File: config.mk
export PLATFORM = asap7
export DESIGN_NAME = conv1d_sram_arb
export DESIGN_NICKNAME = d
export VERILOG_FILES = /design/src/rtl/conv1d_sram_pkg.sv /design/src/rtl/conv1d_rr_arbiter.sv /design/src/rtl/conv1d_sram_arb.sv
export SDC_FILE = /design/constraint.sdc
export NUM_CORES = 1
export LEC_CHECK = 0
export BUFFER_PORTS_ARGS = -buffer_cell BUFx4_ASAP7_75t_R
export CAP_MARGIN = 20
export CORE_ASPECT_RATIO = 0.9
export CORE_MARGIN = 2
export CORE_UTILIZATION = 30
export CORNER = TC
export CTS_BUF_LIST = BUFx2_ASAP7_75t_R
export DETAILED_ROUTE_END_ITERATION = 16
export PLACE_DENSITY = 0.71
export SYNTH_ARGS = -nofsm -noshare
export SYNTH_HDL_FRONTEND = slang
export SYNTH_HIERARCHICAL = 1
export SYNTH_MINIMUM_KEEP_SIZE = 0
export SYNTH_SLANG_ARGS = --single-unit
File: constraint.sdc
# times in ps, capacitances in fF
create_clock -name clk_i -period 1070 [get_ports clk_i]
set_input_delay 214 -clock clk_i [delete_from_list [all_inputs] [get_ports clk_i]]
set_output_delay 214 -clock clk_i [all_outputs]
set_load 5 [all_outputs]
File: src/rtl/conv1d_sram_pkg.sv
// Shared SRAM port types and helpers for the conv1d accelerator.
// Default-width request/response structs; width-generic variants live in the modules.
package conv1d_sram_pkg;

  localparam int unsigned SRAM_DATA_W = 32;
  localparam int unsigned SRAM_ADDR_W = 32;

  typedef struct packed {
    logic                     req;
    logic                     we;
    logic [SRAM_DATA_W/8-1:0] be;
    logic [SRAM_ADDR_W-1:0]   addr;
    logic [SRAM_DATA_W-1:0]   wdata;
  } sram_req_t;

  typedef struct packed {
    logic                   rvalid;
    logic [SRAM_DATA_W-1:0] rdata;
  } sram_rsp_t;

  // Index width that stays at least one bit wide for a single channel.
  function automatic int unsigned clog2_min1(input int unsigned n);
    return (n > 1) ? $clog2(n) : 1;
  endfunction

endpackage

File: src/rtl/conv1d_rr_arbiter.sv
// NumCh-wide round-robin arbiter: one-hot grant, winner index, pointer register.
// With CONV1D_SRAM_ARB_PRIO_EN defined, channel 0 has strict priority over the rotating rest.
module conv1d_rr_arbiter
  import conv1d_sram_pkg::*;
#(
  parameter int unsigned NumCh = 3,
  parameter int unsigned IdxW  = clog2_min1(NumCh)
) (
  input  logic             clk_i,
  input  logic             rst_ni,
  input  logic [NumCh-1:0] req_i,
  output logic [NumCh-1:0] gnt_o,
  output logic [IdxW-1:0]  idx_o
);

`ifdef CONV1D_SRAM_ARB_PRIO_EN
  localparam bit PrioEn = 1'b1;
`else
  localparam bit PrioEn = 1'b0;
`endif

  logic [IdxW-1:0] ptr_q, ptr_d;
  logic [IdxW-1:0] cand;
  logic            found;
  int unsigned     sum;

  always_comb begin
    gnt_o = '0;
    idx_o = '0;
    found = 1'b0;
    cand  = '0;
    sum   = 0;
    if (PrioEn && req_i[0]) begin
      gnt_o[0] = 1'b1;
      found    = 1'b1;
    end
    for (int unsigned i = 0; i < NumCh; i++) begin
      sum = 32'(ptr_q) + i;
      if (sum >= NumCh) sum = sum - NumCh;
      cand = IdxW'(sum);
      // In priority mode channel 0 is handled above and never part of the rotation.
      if (!found && req_i[cand] && !(PrioEn && (cand == '0))) begin
        gnt_o[cand] = 1'b1;
        idx_o       = cand;
        found       = 1'b1;
      end
    end
  end

  always_comb begin
    ptr_d = ptr_q;
    if (found && !(PrioEn && (idx_o == '0))) begin
      ptr_d = (32'(idx_o) == NumCh - 1) ? '0 : idx_o + 1'b1;
    end
  end

  always_ff @(posedge clk_i or negedge rst_ni) begin
    if (!rst_ni) ptr_q <= '0;
    else         ptr_q <= ptr_d;
  end

endmodule

File: src/rtl/conv1d_sram_arb.sv
// N-channel round-robin arbiter onto one fixed-latency SRAM port with response routing.
// Optional CONV1D_SRAM_ARB_PRIO_EN gives channel 0 strict priority (see conv1d_rr_arbiter).
module conv1d_sram_arb
  import conv1d_sram_pkg::*;
#(
  parameter int unsigned NumCh     = 3,
  parameter int unsigned DataWidth = 32,
  parameter int unsigned AddrWidth = 32,
  parameter int unsigned RdLatency = 1
) (
  input  logic                             clk_i,
  input  logic                             rst_ni,
  input  logic [NumCh-1:0]                 ch_req_i,
  input  logic [NumCh-1:0]                 ch_we_i,
  input  logic [NumCh*(DataWidth/8)-1:0]   ch_be_i,
  input  logic [NumCh*AddrWidth-1:0]       ch_addr_i,
  input  logic [NumCh*DataWidth-1:0]       ch_wdata_i,
  output logic [NumCh-1:0]                 ch_gnt_o,
  output logic [NumCh-1:0]                 ch_rvalid_o,
  output logic [DataWidth-1:0]             ch_rdata_o,
  output logic                             sram_req_o,
  output logic                             sram_we_o,
  output logic [DataWidth/8-1:0]           sram_be_o,
  output logic [AddrWidth-1:0]             sram_addr_o,
  output logic [DataWidth-1:0]             sram_wdata_o,
  input  logic [DataWidth-1:0]             sram_rdata_i
);

  localparam int unsigned BeW  = DataWidth / 8;
  localparam int unsigned IdxW = clog2_min1(NumCh);

  typedef struct packed {
    logic                 we;
    logic [BeW-1:0]       be;
    logic [AddrWidth-1:0] addr;
    logic [DataWidth-1:0] wdata;
  } ch_req_t;

  typedef struct packed {
    logic            valid;
    logic            we;
    logic [IdxW-1:0] id;
  } rsp_tag_t;

  logic [NumCh-1:0] arb_gnt;
  logic [IdxW-1:0]  win_idx;
  ch_req_t          ch_req [NumCh];
  ch_req_t          win_req;
  rsp_tag_t         pipe_d;
  rsp_tag_t         pipe_q [RdLatency];
  rsp_tag_t         tail;

  conv1d_rr_arbiter #(
    .NumCh (NumCh),
    .IdxW  (IdxW)
  ) u_arb (
    .clk_i  (clk_i),
    .rst_ni (rst_ni),
    .req_i  (ch_req_i),
    .gnt_o  (arb_gnt),
    .idx_o  (win_idx)
  );

  for (genvar k = 0; k < NumCh; k++) begin : g_ch
    assign ch_req[k].we    = ch_we_i[k];
    assign ch_req[k].be    = ch_be_i[k*BeW +: BeW];
    assign ch_req[k].addr  = ch_addr_i[k*AddrWidth +: AddrWidth];
    assign ch_req[k].wdata = ch_wdata_i[k*DataWidth +: DataWidth];
    assign ch_rvalid_o[k]  = tail.valid && (tail.id == IdxW'(k));
  end

  // Grants are masked while reset is asserted so nothing reaches the SRAM.
  assign ch_gnt_o   = arb_gnt & {NumCh{rst_ni}};
  assign sram_req_o = |ch_gnt_o;
  assign win_req    = sram_req_o ? ch_req[win_idx] : '0;

  assign sram_we_o    = win_req.we;
  assign sram_be_o    = win_req.be;
  assign sram_addr_o  = win_req.addr;
  assign sram_wdata_o = win_req.wdata;

  assign pipe_d.valid = sram_req_o;
  assign pipe_d.we    = win_req.we;
  assign pipe_d.id    = win_idx;

  always_ff @(posedge clk_i or negedge rst_ni) begin
    if (!rst_ni) begin
      for (int i = 0; i < RdLatency; i++) pipe_q[i] <= '0;
    end else begin
      pipe_q[0] <= pipe_d;
      for (int i = 1; i < RdLatency; i++) pipe_q[i] <= pipe_q[i-1];
    end
  end

  assign tail       = pipe_q[RdLatency-1];
  assign ch_rdata_o = (tail.valid && !tail.we) ? sram_rdata_i : '0;

endmodule

==> run summary, run 1 <==
The count of warnings emitted by yosys is 33. The worst setup path is captured at a primary output. The floorplan step set the die width to 16.0 µm.

Buffers placed on the I/O ports in this run total 351. The tools report the multi-input combinational cell area as 32.7 µm². The final layout contains routed wiring with a total length of 2220 µm. TritonCTS built the clock tree. The critical path goes through BUFx4, INVx2, AO21x1, AO32x2, BUFx3, OR3x1, AND2x2, AND2x2, BUFx4. The worst clock skew on the final layout came out at 0.841 ps.

The area growth from synthesis to layout is 90.6%. For this configuration, the core starts out at a cell density of 31.0%. For this design, the slowest cell found on the critical path is AND2x2. Later-pin clock latency in the skew report: 35 ps. The maximum level of the CTS H-tree is 1, and the number of failing hold endpoints at the final stage is 0.

The logs give 352 for the boundary pin count and 856 ps for the required arrival time at the worst endpoint. Buffers inserted during clock tree synthesis total 3. Once layout is complete, the cells apart from fillers number 786. For the largest buffer count on any clock path, the log shows 2.

The worst path buffer plus inverter count is 4. The tools report the first-pass detailed-route iteration total as 2. The net count reported at finish is 954.

Summed instance area of the synthesized netlist: 39.0 µm². Setup repair after global routing left no endpoint under its margin. Total power for the finished layout comes to 143 µW. The kind of cell adding the most delay to the critical path is simple AND/OR/NAND/NOR gates. From bottom edge to top edge, the die measures 14.8 µm. Post-synthesis area per instance: 0.0996 µm². Detailed routing inserted a total of 5100 vias.

In the global route stage, overall resource usage came out at 10.8%. The worst-case IR drop observed on VDD is 554 µV. The via count of the first global-routing pass is 5118. STA puts the critical path data arrival time at 658 ps. The M4 capacity usage during global routing was 11.6%. M3 is the most crowded layer. Entering global routing, the biggest net connects 72 pins. Worst setup path category: input pin to primary output.

Global routing finished with a remaining overflow of 0. Post-detailed-route wirelength per cell: 2.82 µm. The final RePlAce weighted congestion was 0.618; the M2 global-route usage was 17.1%. The worst min-delay path category was flop to flop. In the final timing run, aggregate negative setup slack is 0 ps. Global routing used 17.8% of the available M3 tracks. Derived from the worst setup path, the maximum achievable clock frequency is 1150 MHz. The placeable core region is 126 µm², and the number of flip-flops and latches in the synthesized netlist is 6. For the pin with the worst max-slew slack, the measured transition is 247 ps. Measured on the finished design, the core utilization comes to 59.1%. Row generation in the floorplan step produced 39 rows. For this design the static power due to leakage is 79.2 nW. The post-CTS setup buffer count is 0, and the number of failing setup endpoints in the final timing report is 0. Counting the fill cells in the layout gives 706. The number of hold buffers added after CTS was 0. In the routed layout, each cell is associated on average with a via count of 6.49. The final-report max-slew violation count came out at 0. The number of clock sinks seen by CTS is 6, and the post-CTS resize count is 0. Sequential standard cell area: 2.27 µm². The share of final-layout standard cells stronger than drive strength 1 is 72.0%.

The worst setup path is launched from an input pin. Detailed placement finished with a half-perimeter wire length of 1910 µm. Measured against its own limit, the worst slew margin works out to 22.8%. The run finished with clean final reports.

The run gives 68 as the initial detailed-routing violation count. The number of max-cap violations was 0. The sequential cell area fraction in the yosys report was 5.84%.

The worst path meets setup with 198 ps of slack. The number of design rule violations left after detail routing is 0, and the first-pass GRT wire length is 3160 µm. The CTS clock-pin slew for the worst setup and hold paths came out at 12 ps. The number of antenna diodes in the final layout is 0. For the worst slack at placement, the log shows 212 ps.

In the finished design, the share of the clock period the worst path needs comes to 81.5%. The antenna violation net count after detailed routing is 0. The post-route minimum period came out at 872 ps. The total power divided by cell area was 1930 nW/µm²; the floorplan die area was 237 µm². Along the worst path, the maximum fanout reaches 71. The number of different library cells in the post-synthesis netlist came out at 20. For the synthesized instance count, the log shows 391. The tree is rooted in a BUFx2. The cell total after placement was 783; the critical path's largest stage delay was 94 ps.
-- sequential cells by signal, summed over array words and instances, names as in the netlist --
name / count
pipe_q: 4
u_arb/ptr_q: 2
-- path summary, 6_finish.rpt --
path / start / end / slack (ps) / cells past startpoint
worst max register to register: u_arb/ptr_q[1] / pipe_q[2] / 590 / 7
worst min register to register: u_arb/ptr_q[0] / pipe_q[0] / 87 / 1
worst min-delay path: u_arb/ptr_q[0] / pipe_q[0] / 87 / 1
max in group asynchronous: rst_ni / u_arb/ptr_q[1] / 878 / 1
min in group asynchronous: rst_ni / pipe_q[2] / 177 / 1
worst max-delay path: ch_req_i[0] / sram_addr_o[5] / 198 / 9
-- synthesized netlist by cell type --
master,count,area [µm²]
AND2x2,135,11.8
AO21x1,72,6.30
AO22x1,68,8.92
BUFx2,38,2.77
AND3x1,36,3.15
AND2x4,9,1.31
DFFASRHQNx1,6,2.27
INVx1,5,0.219
INVx2,4,0.233
AO32x2,3,0.394
BUFx6f,3,0.437
BUFx3,2,0.175
OR3x1,2,0.175
TIEHIx1,2,0.0875
AOI221x1,1,0.204
INVx3,1,0.0729
MAJx2,1,0.131
NAND2x1,1,0.0875
NOR2x1,1,0.0875
OA211x2,1,0.117
-- stage by stage --
step	hold WS, ps	instance area (µm²)
after global placement	85.9	74.0
final	87.1	74.2
after CTS	87.6	74.2
after floorplan	85.9	39.1
after global routing	89.9	74.2
after detailed placement	85.8	74.0
-- where the power goes --
group	switching [mW]	internal [mW]	total, mW
logic	0.0582	0.0721	0.130
registers	0.00181	0.00620	0.00801
clock network	0.00221	0.00283	0.00504
total	0.0622	0.0812	0.143
-- cell type report --
type / count / share of cell area [%]
inverters: 10 / 0.707
repair buffers: 353 / 48.5
multi-input cells: 330 / 44.0
flip-flops and latches: 6 / 3.06
clock buffers: 3 / 0.295
well taps: 78 / 3.06
tie cells: 6 / 0.353
-- cells by family (layout without fill, tap and decap cells) --
family,Yosys count,after routing,share of synthesized area (%)
other cells,2,6,0.225
flops,6,6,5.84
simple gates,184,184,42.7
compound gates,145,145,40.9
buf+inv,53,366,10.0
fa+ha+maj,1,1,0.337
-- routing by layer --
metal  wire, µm  vias to the layer above
M6            0                        0
M1            -                     2007
M2          619                     2401
M7            0                        -
M5          308                        0
M4          492                      187
M3          798                      505
-- placed cells by master (no fill, tap or decap) --
| master | count |
|---|---|
| AND3x1 | 36 |
| MAJx2 | 1 |
| BUFx4 | 351 |
| OA211x2 | 1 |
| INVx1 | 5 |
| BUFx3 | 2 |
| AND2x4 | 9 |
| OR3x1 | 2 |
| NAND2x1 | 1 |
| INVx3 | 1 |
| AO22x1 | 68 |
| BUFx2 | 3 |
| DFFASRHQNx1 | 6 |
| AND2x2 | 135 |
| INVx2 | 4 |
| AO32x2 | 3 |
| AOI221x1 | 1 |
| TIEHIx1 | 6 |
| NOR2x1 | 1 |
| AO21x1 | 72 |
(Power assumes the default switching activity.)
==> run 2, diff against run 1 <==
--- a/config.mk
+++ b/config.mk
@@ -13,7 +13,7 @@
 export CORNER = TC
 export CTS_BUF_LIST = BUFx2_ASAP7_75t_R
 export DETAILED_ROUTE_END_ITERATION = 16
-export PLACE_DENSITY = 0.71
+export PLACE_DENSITY = 0.73
 export SYNTH_ARGS = -nofsm -noshare
 export SYNTH_HDL_FRONTEND = slang
 export SYNTH_HIERARCHICAL = 1
==> constraint.sdc (replaced) <==
# times in ps, capacitances in fF
create_clock -name clk_i -period 700 [get_ports clk_i]
set_input_delay 140 -clock clk_i [delete_from_list [all_inputs] [get_ports clk_i]]
set_output_delay 140 -clock clk_i [all_outputs]
set_load 5 [all_outputs]
==> run 2 against run 1 <==
Net effect:
- clock skew increased by 0.64 ps
- register-to-register slack worse by 270 ps
- clock power is 57% higher
- count of clock-buffer cells in the layout unchanged
- sequential cell count unchanged
- combinational power is 53% higher
- critical endpoint is now sram_wdata_o[5]
==> run summary, run 2 (same netlist as run 1, synthesis figures left out) <==
Leaving out fill and tap cells, the most frequent cells in the layout are BUFx4 (351), AND2x2 (135), AO21x1 (72), AO22x1 (68), AND3x1 (36). The final-report max-slew violation count is 0, and the worst relative slew slack is 28.6%. The total stage count of the critical path was 11. In this run the vertical extent of the chip is 14.8 µm. The post-route minimum period was 618 ps; the total of buffers placed on input and output ports was 351. The library cell used most frequently in the layout, excluding fill and tap cells, is BUFx4. The kind of cell with the highest combined delay along the critical path is buffers and inverters. The worst register-to-register path ends at pipe_q[2]. For the worst-skew pair, the clock arrives at the later sink with an insertion delay of 36 ps. The net count reported at finish was 958. Compared with the post-synthesis result, the final layout area differs by 91.9%. For the number of design rule violations left after detail routing, the log shows 0. The largest net degree at the start of global routing is 73. The antenna diode count is 0, and the number of filler cells placed in the layout is 688. The worst-case IR drop observed on VDD is 854 µV. The share of final-layout standard cells stronger than drive strength 1 works out to 72.2%. Once detailed placement completed, the half-perimeter wirelength came to 1840 µm. Setup repair after global routing left no endpoint under its margin. For this block, the initial DRC count from the detailed router was 108. Routability-driven placement finished with a final weighted congestion of 0.630. The worst clock skew on the final layout is 1.48 ps, and the number of hold buffers added after cts is 0. The utilization after layout is 59.5%, and the share of the clock period used by the worst path is 88.3%.

Setup total negative slack on the finished layout was measured at 0 ps. The startpoint identified for the worst register-to-register timing path is u_arb/ptr_q[1]. Cell chosen for the clock root: BUFx2. Once the clock tree was built, the setup fixing pass inserted 0 buffers.

Clock-pin slew was measured on the worst setup and hold paths at 13 ps. Together, buffers and inverters on the worst path number 6. In this run the worst setup path begins at ch_req_i[0].

The final critical-path setup slack is 82.0 ps. TritonCTS created 3 clock buffers. In the global route stage, overall resource usage came out at 10.4%. The tools report the total routed wirelength as 2140 µm.

pipe_q holds more flip-flops than any other register. For the maximum level of the CTS H-tree, the log shows 1. The most critical setup path has its endpoint at sram_wdata_o[5]. After detailed routing, the number of vias per cell comes to 6.51. From left edge to right edge, the die measures 16.0 µm. Critical path's largest stage delay: 42 ps. TritonCTS built the clock tree. Based on the critical path, the design can be clocked at up to 1620 MHz.

The post-detailed-route wirelength per cell was 2.71 µm. For flop-to-flop paths, the worst setup slack is 319 ps. Setup violations remaining at the end of the flow were counted as 0. The boundary pin count came out at 352. The worst setup path category was input pin to primary output.

The critical path goes through BUFx4, INVx2, AO21x1, AO32x2, BUFx6f, INVx3, BUFx6f, AO21x1, AO22x1, AND2x2, BUFx4. The final route contains 5145 vias. The tools report the worst slack at placement as 99.6 ps. Arrival time reported for the critical path endpoint: 478 ps. The worst setup path is launched from an input pin. For this design, the slowest cell found on the critical path is AO21x1. The flip-flop count of the largest register after layout was 4. The run finished with clean final reports.

CTS saw 6 sinks. The largest registers in the layout are pipe_q (4), u_arb/ptr_q (2). The worst register-to-register path has a depth of 9. The analysis attributes to cell leakage a power of 80.1 nW. The tools report the capturing element type of the critical path as a primary output. The number of failing hold endpoints at the final stage is 0, and the total global routing overflow is 0. The critical-path maximum fanout came out at 72. The placeable core region is 126 µm². Across the run, the number of max-cap violations was 0. For the worst setup path, the data required time is 560 ps. The floorplan has 39 rows. For this configuration, the core starts out at a cell density of 31.0%. The antenna violation net count after detailed routing was 0. The first-pass detailed-route iteration total is 4, and the total power divided by cell area is 2940 nW/µm².

Counting along the longest clock path gives a buffer depth of 2. The pin slew with the least headroom to its limit is 229 ps, and the floorplan die area is 237 µm². The worst min-delay path category is flop to flop. The via count of the first global-routing pass was 5079.

After clock tree synthesis, the repair step resized 0 gates. The first global-routing pass estimated 3030 µm of wire.
-- run 2: metrics by stage --
stage	cells	hold WS, ps	instance area [µm²]	power (mW)
2_1_floorplan	395	85.9	39.1	0.138
3_3_place_gp	787	90.5	74.5	0.212
3_5_place_dp	787	91.7	74.5	0.213
4_1_cts	790	91.6	74.8	0.221
5_1_grt	790	94.7	74.8	0.228
6_report	790	92.2	74.8	0.220
-- run 2: per-layer routing --
layer	up-vias	wire, µm	part of all wire, %	track usage [%]
M6	0	0	0	0
M7	-	0	0	0
M3	507	778	36	17.1
M5	0	307	14	7.71
M4	189	468	22	11.3
M1	2015	-	-	-
M2	2434	587	27	16.3
-- run 2: final cells by class --
type	count	area (µm²)	share of cell area, %
Clock buffer	3	0.219	0.293
Inverter	10	0.525	0.702
Multi-Input combinational cell	330	32.7	43.7
Sequential cell	6	2.27	3.04
Tap cell	78	2.27	3.04
Tie cell	6	0.262	0.351
Timing Repair Buffer	357	36.5	48.8
-- run 2: worst register-to-register path: stages (launching register included) --
cell,delay (ps)
DFFASRHQNx1,77
INVx2,21
AND2x2,26
AO32x2,38
BUFx6f,36
INVx3,21
BUFx6f,35
AO21x1,65
AO22x1,21
AND2x2,23
-- run 2: worst min path at each step --
stage                               from        endpoint  slack (ps)  depth (start not counted)
final                     u_arb/ptr_q[0]  u_arb/ptr_q[0]          92                          2
after global routing      u_arb/ptr_q[0]  u_arb/ptr_q[0]          95                          2
after CTS                 u_arb/ptr_q[0]  u_arb/ptr_q[0]          92                          2
after detailed placement  u_arb/ptr_q[0]  u_arb/ptr_q[0]          92                          2
after global placement    u_arb/ptr_q[0]  u_arb/ptr_q[0]          91                          2
after floorplan           u_arb/ptr_q[0]  u_arb/ptr_q[0]          86                          2
-- run 2: where the power goes --
group / switching (mW) / internal, mW
registers: 0.00285 / 0.00946
logic: 0.0884 / 0.111
clock network: 0.00358 / 0.00434
total: 0.0949 / 0.125
==> run 3, diff against run 2 <==
--- a/config.mk
+++ b/config.mk
@@ -11,7 +11,6 @@
 export CORE_MARGIN = 2
 export CORE_UTILIZATION = 30
 export CORNER = TC
-export CTS_BUF_LIST = BUFx2_ASAP7_75t_R
 export DETAILED_ROUTE_END_ITERATION = 16
 export PLACE_DENSITY = 0.73
 export SYNTH_ARGS = -nofsm -noshare
==> run 3 against run 2 <==
Net effect:
- critical path depth is the same
- fmax increased by 0.58%
- final cell count unchanged
- die area is the same
- via count grew 0.16%
- total power increased by 1.4%
- non-clock buffer count is the same
- sequential share of layout area barely moved
- critical path type unchanged
- critical endpoint unchanged
- largest cell class unchanged
==> run summary, run 3 (same netlist as run 1, synthesis figures left out) <==
The first global-routing pass estimated 3020 µm of wire. In this run the tightest slew margin relative to its limit is 28.7%. Worst setup path category: input pin to primary output.

The run finished with clean final reports. Setup repair after global routing left no endpoint under its margin. The detail route stage leaves a number of antenna-violating nets equal to 0. In the routed design, unresolved DRC markers number 0. The min-delay analysis places its worst path in the category flop to flop. The startpoint identified for the worst register-to-register timing path is u_arb/ptr_q[1]. The routed design uses 766 µm of M3 wire.

The floorplan step set the die width to 16.0 µm. The logs give 10.3% for the overall track demand over capacity in global routing and 31.0% for the initial core utilization. The arrival time reported for the critical path endpoint is 474 ps. In the final design database the tool counted 958 nets. The register with the most flip-flops in the layout has 4 of them. Across all register-to-register paths, the minimum setup slack is 323 ps. The worst path buffer plus inverter count works out to 6. Cell chosen for the clock root: BUFx4. The die covers 237 µm².

The final-report max-slew violation count is 0, and the clock network power share is 5.0%. The signal on the critical path passes through BUFx4, INVx2, AO21x1, AO32x2, BUFx6f, INVx3, BUFx6f, AO21x1, AO22x1, AND2x2, BUFx4. After global routing the overflow that remains totals 0.

The final critical-path setup slack is 85.6 ps, and the total power divided by cell area is 2980 nW/µm². After detailed routing, the number of vias per cell comes to 6.52. The number of hold buffers added after cts came out at 0.

The maximum level of the CTS H-tree came out at 1. Dividing the detail-routed wire length by the instance count gives 2.70 µm. The floorplan has 39 rows. Entering global routing, the biggest net connects 73 pins. In this run, the number of DRC markers left after iteration 0 of detailed routing was 105. At the worst endpoint, the required time is 560 ps. The number of failing setup endpoints in the final timing report is 0. Capturing element type of the critical path: a primary output.

The run gives 2130 µm as the total routed wirelength. Detailed routing placed a total of 470 µm of wire on M4. More flip-flops sit in one register than any other, and that register is pipe_q. Counting every sink on the clock net gives 6. Worst slack at placement: 99.6 ps.

The most critical setup path has its endpoint at sram_wdata_o[5]. Sort of element at the start of the critical path: an input pin. TritonCTS built the clock tree. Once layout is complete, the utilization of the core stands at 59.6%. The floorplan step set the die height to 14.8 µm.

Hold path depth: 2. In this run the cell area measured after placement is 74.5 µm². Kind of cell adding the most delay to the critical path: buffers and inverters. The routed design could run at a clock period as short as 614 ps. The setup TNS came out at 0 ps. The worst-case IR drop observed on VDD is 878 µV. The largest registers in the layout are pipe_q (4), u_arb/ptr_q (2).

Number of cells traversed by the worst register-to-register path: 9. After detailed routing, the wire length on M2 is 587 µm. The worst register-to-register path ends at pipe_q[2]. Counting along the longest clock path gives a buffer depth of 2.

The final RePlAce weighted congestion came out at 0.630. After legalization and detailed placement, the total HPWL measured 1840 µm. The critical-path maximum fanout was 72.

The total vias in the final route came out at 5153. The post-CTS setup buffer count came out at 0. The CTS buffer count was 3.

The number of failing hold endpoints at the final stage is 0, and the combinational fraction of design power is 89.5%. At the pin with the least slew margin, the transition time is 228 ps. In this run the worst setup path begins at ch_req_i[0].

The standard cell with the maximum stage delay on the critical path is AO21x1. Across the run, the number of max-cap violations was 0. The logs give 45 ps for the later-pin clock latency in the skew report and 4 for the first-pass detailed-route iteration total.

Net switching is 42.5% of the power. The CTS clock-pin slew for the worst setup and hold paths works out to 11 ps. The sequential fraction of design power came out at 5.5%.

In this run the number of cells on the critical path is 11. For this run, the slowest stage of the critical path takes 42 ps. The worst path uses 87.8% of the clock period. The boundary pin count was 352; the share of final-layout standard cells stronger than drive strength 1 was 72.2%. The library cell used most frequently in the layout, excluding fill and tap cells, is BUFx4.

Once the clock tree was built, the resizer swapped 0 gates to a different size. In the layout the commonest cells are BUFx4 (354), AND2x2 (135), AO21x1 (72), AO22x1 (68), AND3x1 (36). Based on the critical path, the design can be clocked at up to 1630 MHz. The count of buffers added on input and output ports is 351. For the final instance area, the log shows 74.9 µm². Cell internal power was estimated by the tool at 128 µW.

The analysis attributes to cell leakage a power of 80.3 nW. The area growth from synthesis to layout is 92.1%. The analysis attributes to net switching a power of 94.6 µW. Clock skew on the completed layout was measured at 0.795 ps. The run gives 126 µm² as the placeable core region.

The via count of the first global-routing pass was 5064; the antenna diode count was 0.
## run 3: cell type report
class | count | area (µm²)
Clock buffer | 3 | 0.306
Fill cell | 687 | 50.8
Inverter | 10 | 0.525
Multi-Input combinational cell | 330 | 32.7
Sequential cell | 6 | 2.27
Tap cell | 78 | 2.27
Tie cell | 6 | 0.262
Timing Repair Buffer | 357 | 36.5
## run 3: power groups by stage
stage	sequential, mW	clock, mW	combinational (mW)
floorplan	0.0109	0	0.127
global placement	0.0123	0	0.199
detailed placement	0.0124	0	0.201
CTS	0.0123	0.0113	0.201
global route	0.0124	0.0117	0.207
finish	0.0123	0.0112	0.199
## run 3: worst register-to-register path, stage by stage, from the launching register on
cell	delay, ps
DFFASRHQNx1	77
INVx2	21
AND2x2	25
AO32x2	37
BUFx6f	37
INVx3	21
BUFx6f	36
AO21x1	63
AO22x1	21
AND2x2	22
## run 3: worst min path at each step
stage / startpoint / to / slack (ps)
finish: u_arb/ptr_q[0] / u_arb/ptr_q[0] / 92
global route: rst_ni / pipe_q[0] / 94
CTS: u_arb/ptr_q[0] / u_arb/ptr_q[0] / 92
detailed placement: u_arb/ptr_q[0] / u_arb/ptr_q[0] / 92
global placement: u_arb/ptr_q[0] / u_arb/ptr_q[0] / 91
floorplan: u_arb/ptr_q[0] / u_arb/ptr_q[0] / 86
## run 3: layer usage
| metal | global-route usage (%) | vias to the layer above | share of wire [%] |
|---|---|---|---|
| M1 | - | 2015 | - |
| M2 | 16.3 | 2448 | 28 |
| M3 | 16.9 | 504 | 36 |
| M4 | 11.3 | 186 | 22 |
| M5 | 7.87 | 0 | 14 |
| M6 | 0 | 0 | 0 |
| M7 | 0 | - | 0 |
## run 3: metrics by stage
| stage | std cells | hold WS, ps | power (mW) |
|---|---|---|---|
| 4_1_cts | 790 | 91.6 | 0.224 |
| 6_report | 790 | 91.9 | 0.223 |
| 2_1_floorplan | 395 | 85.9 | 0.138 |
| 5_1_grt | 790 | 93.7 | 0.231 |
| 3_3_place_gp | 787 | 90.5 | 0.212 |
| 3_5_place_dp | 787 | 91.7 | 0.213 |
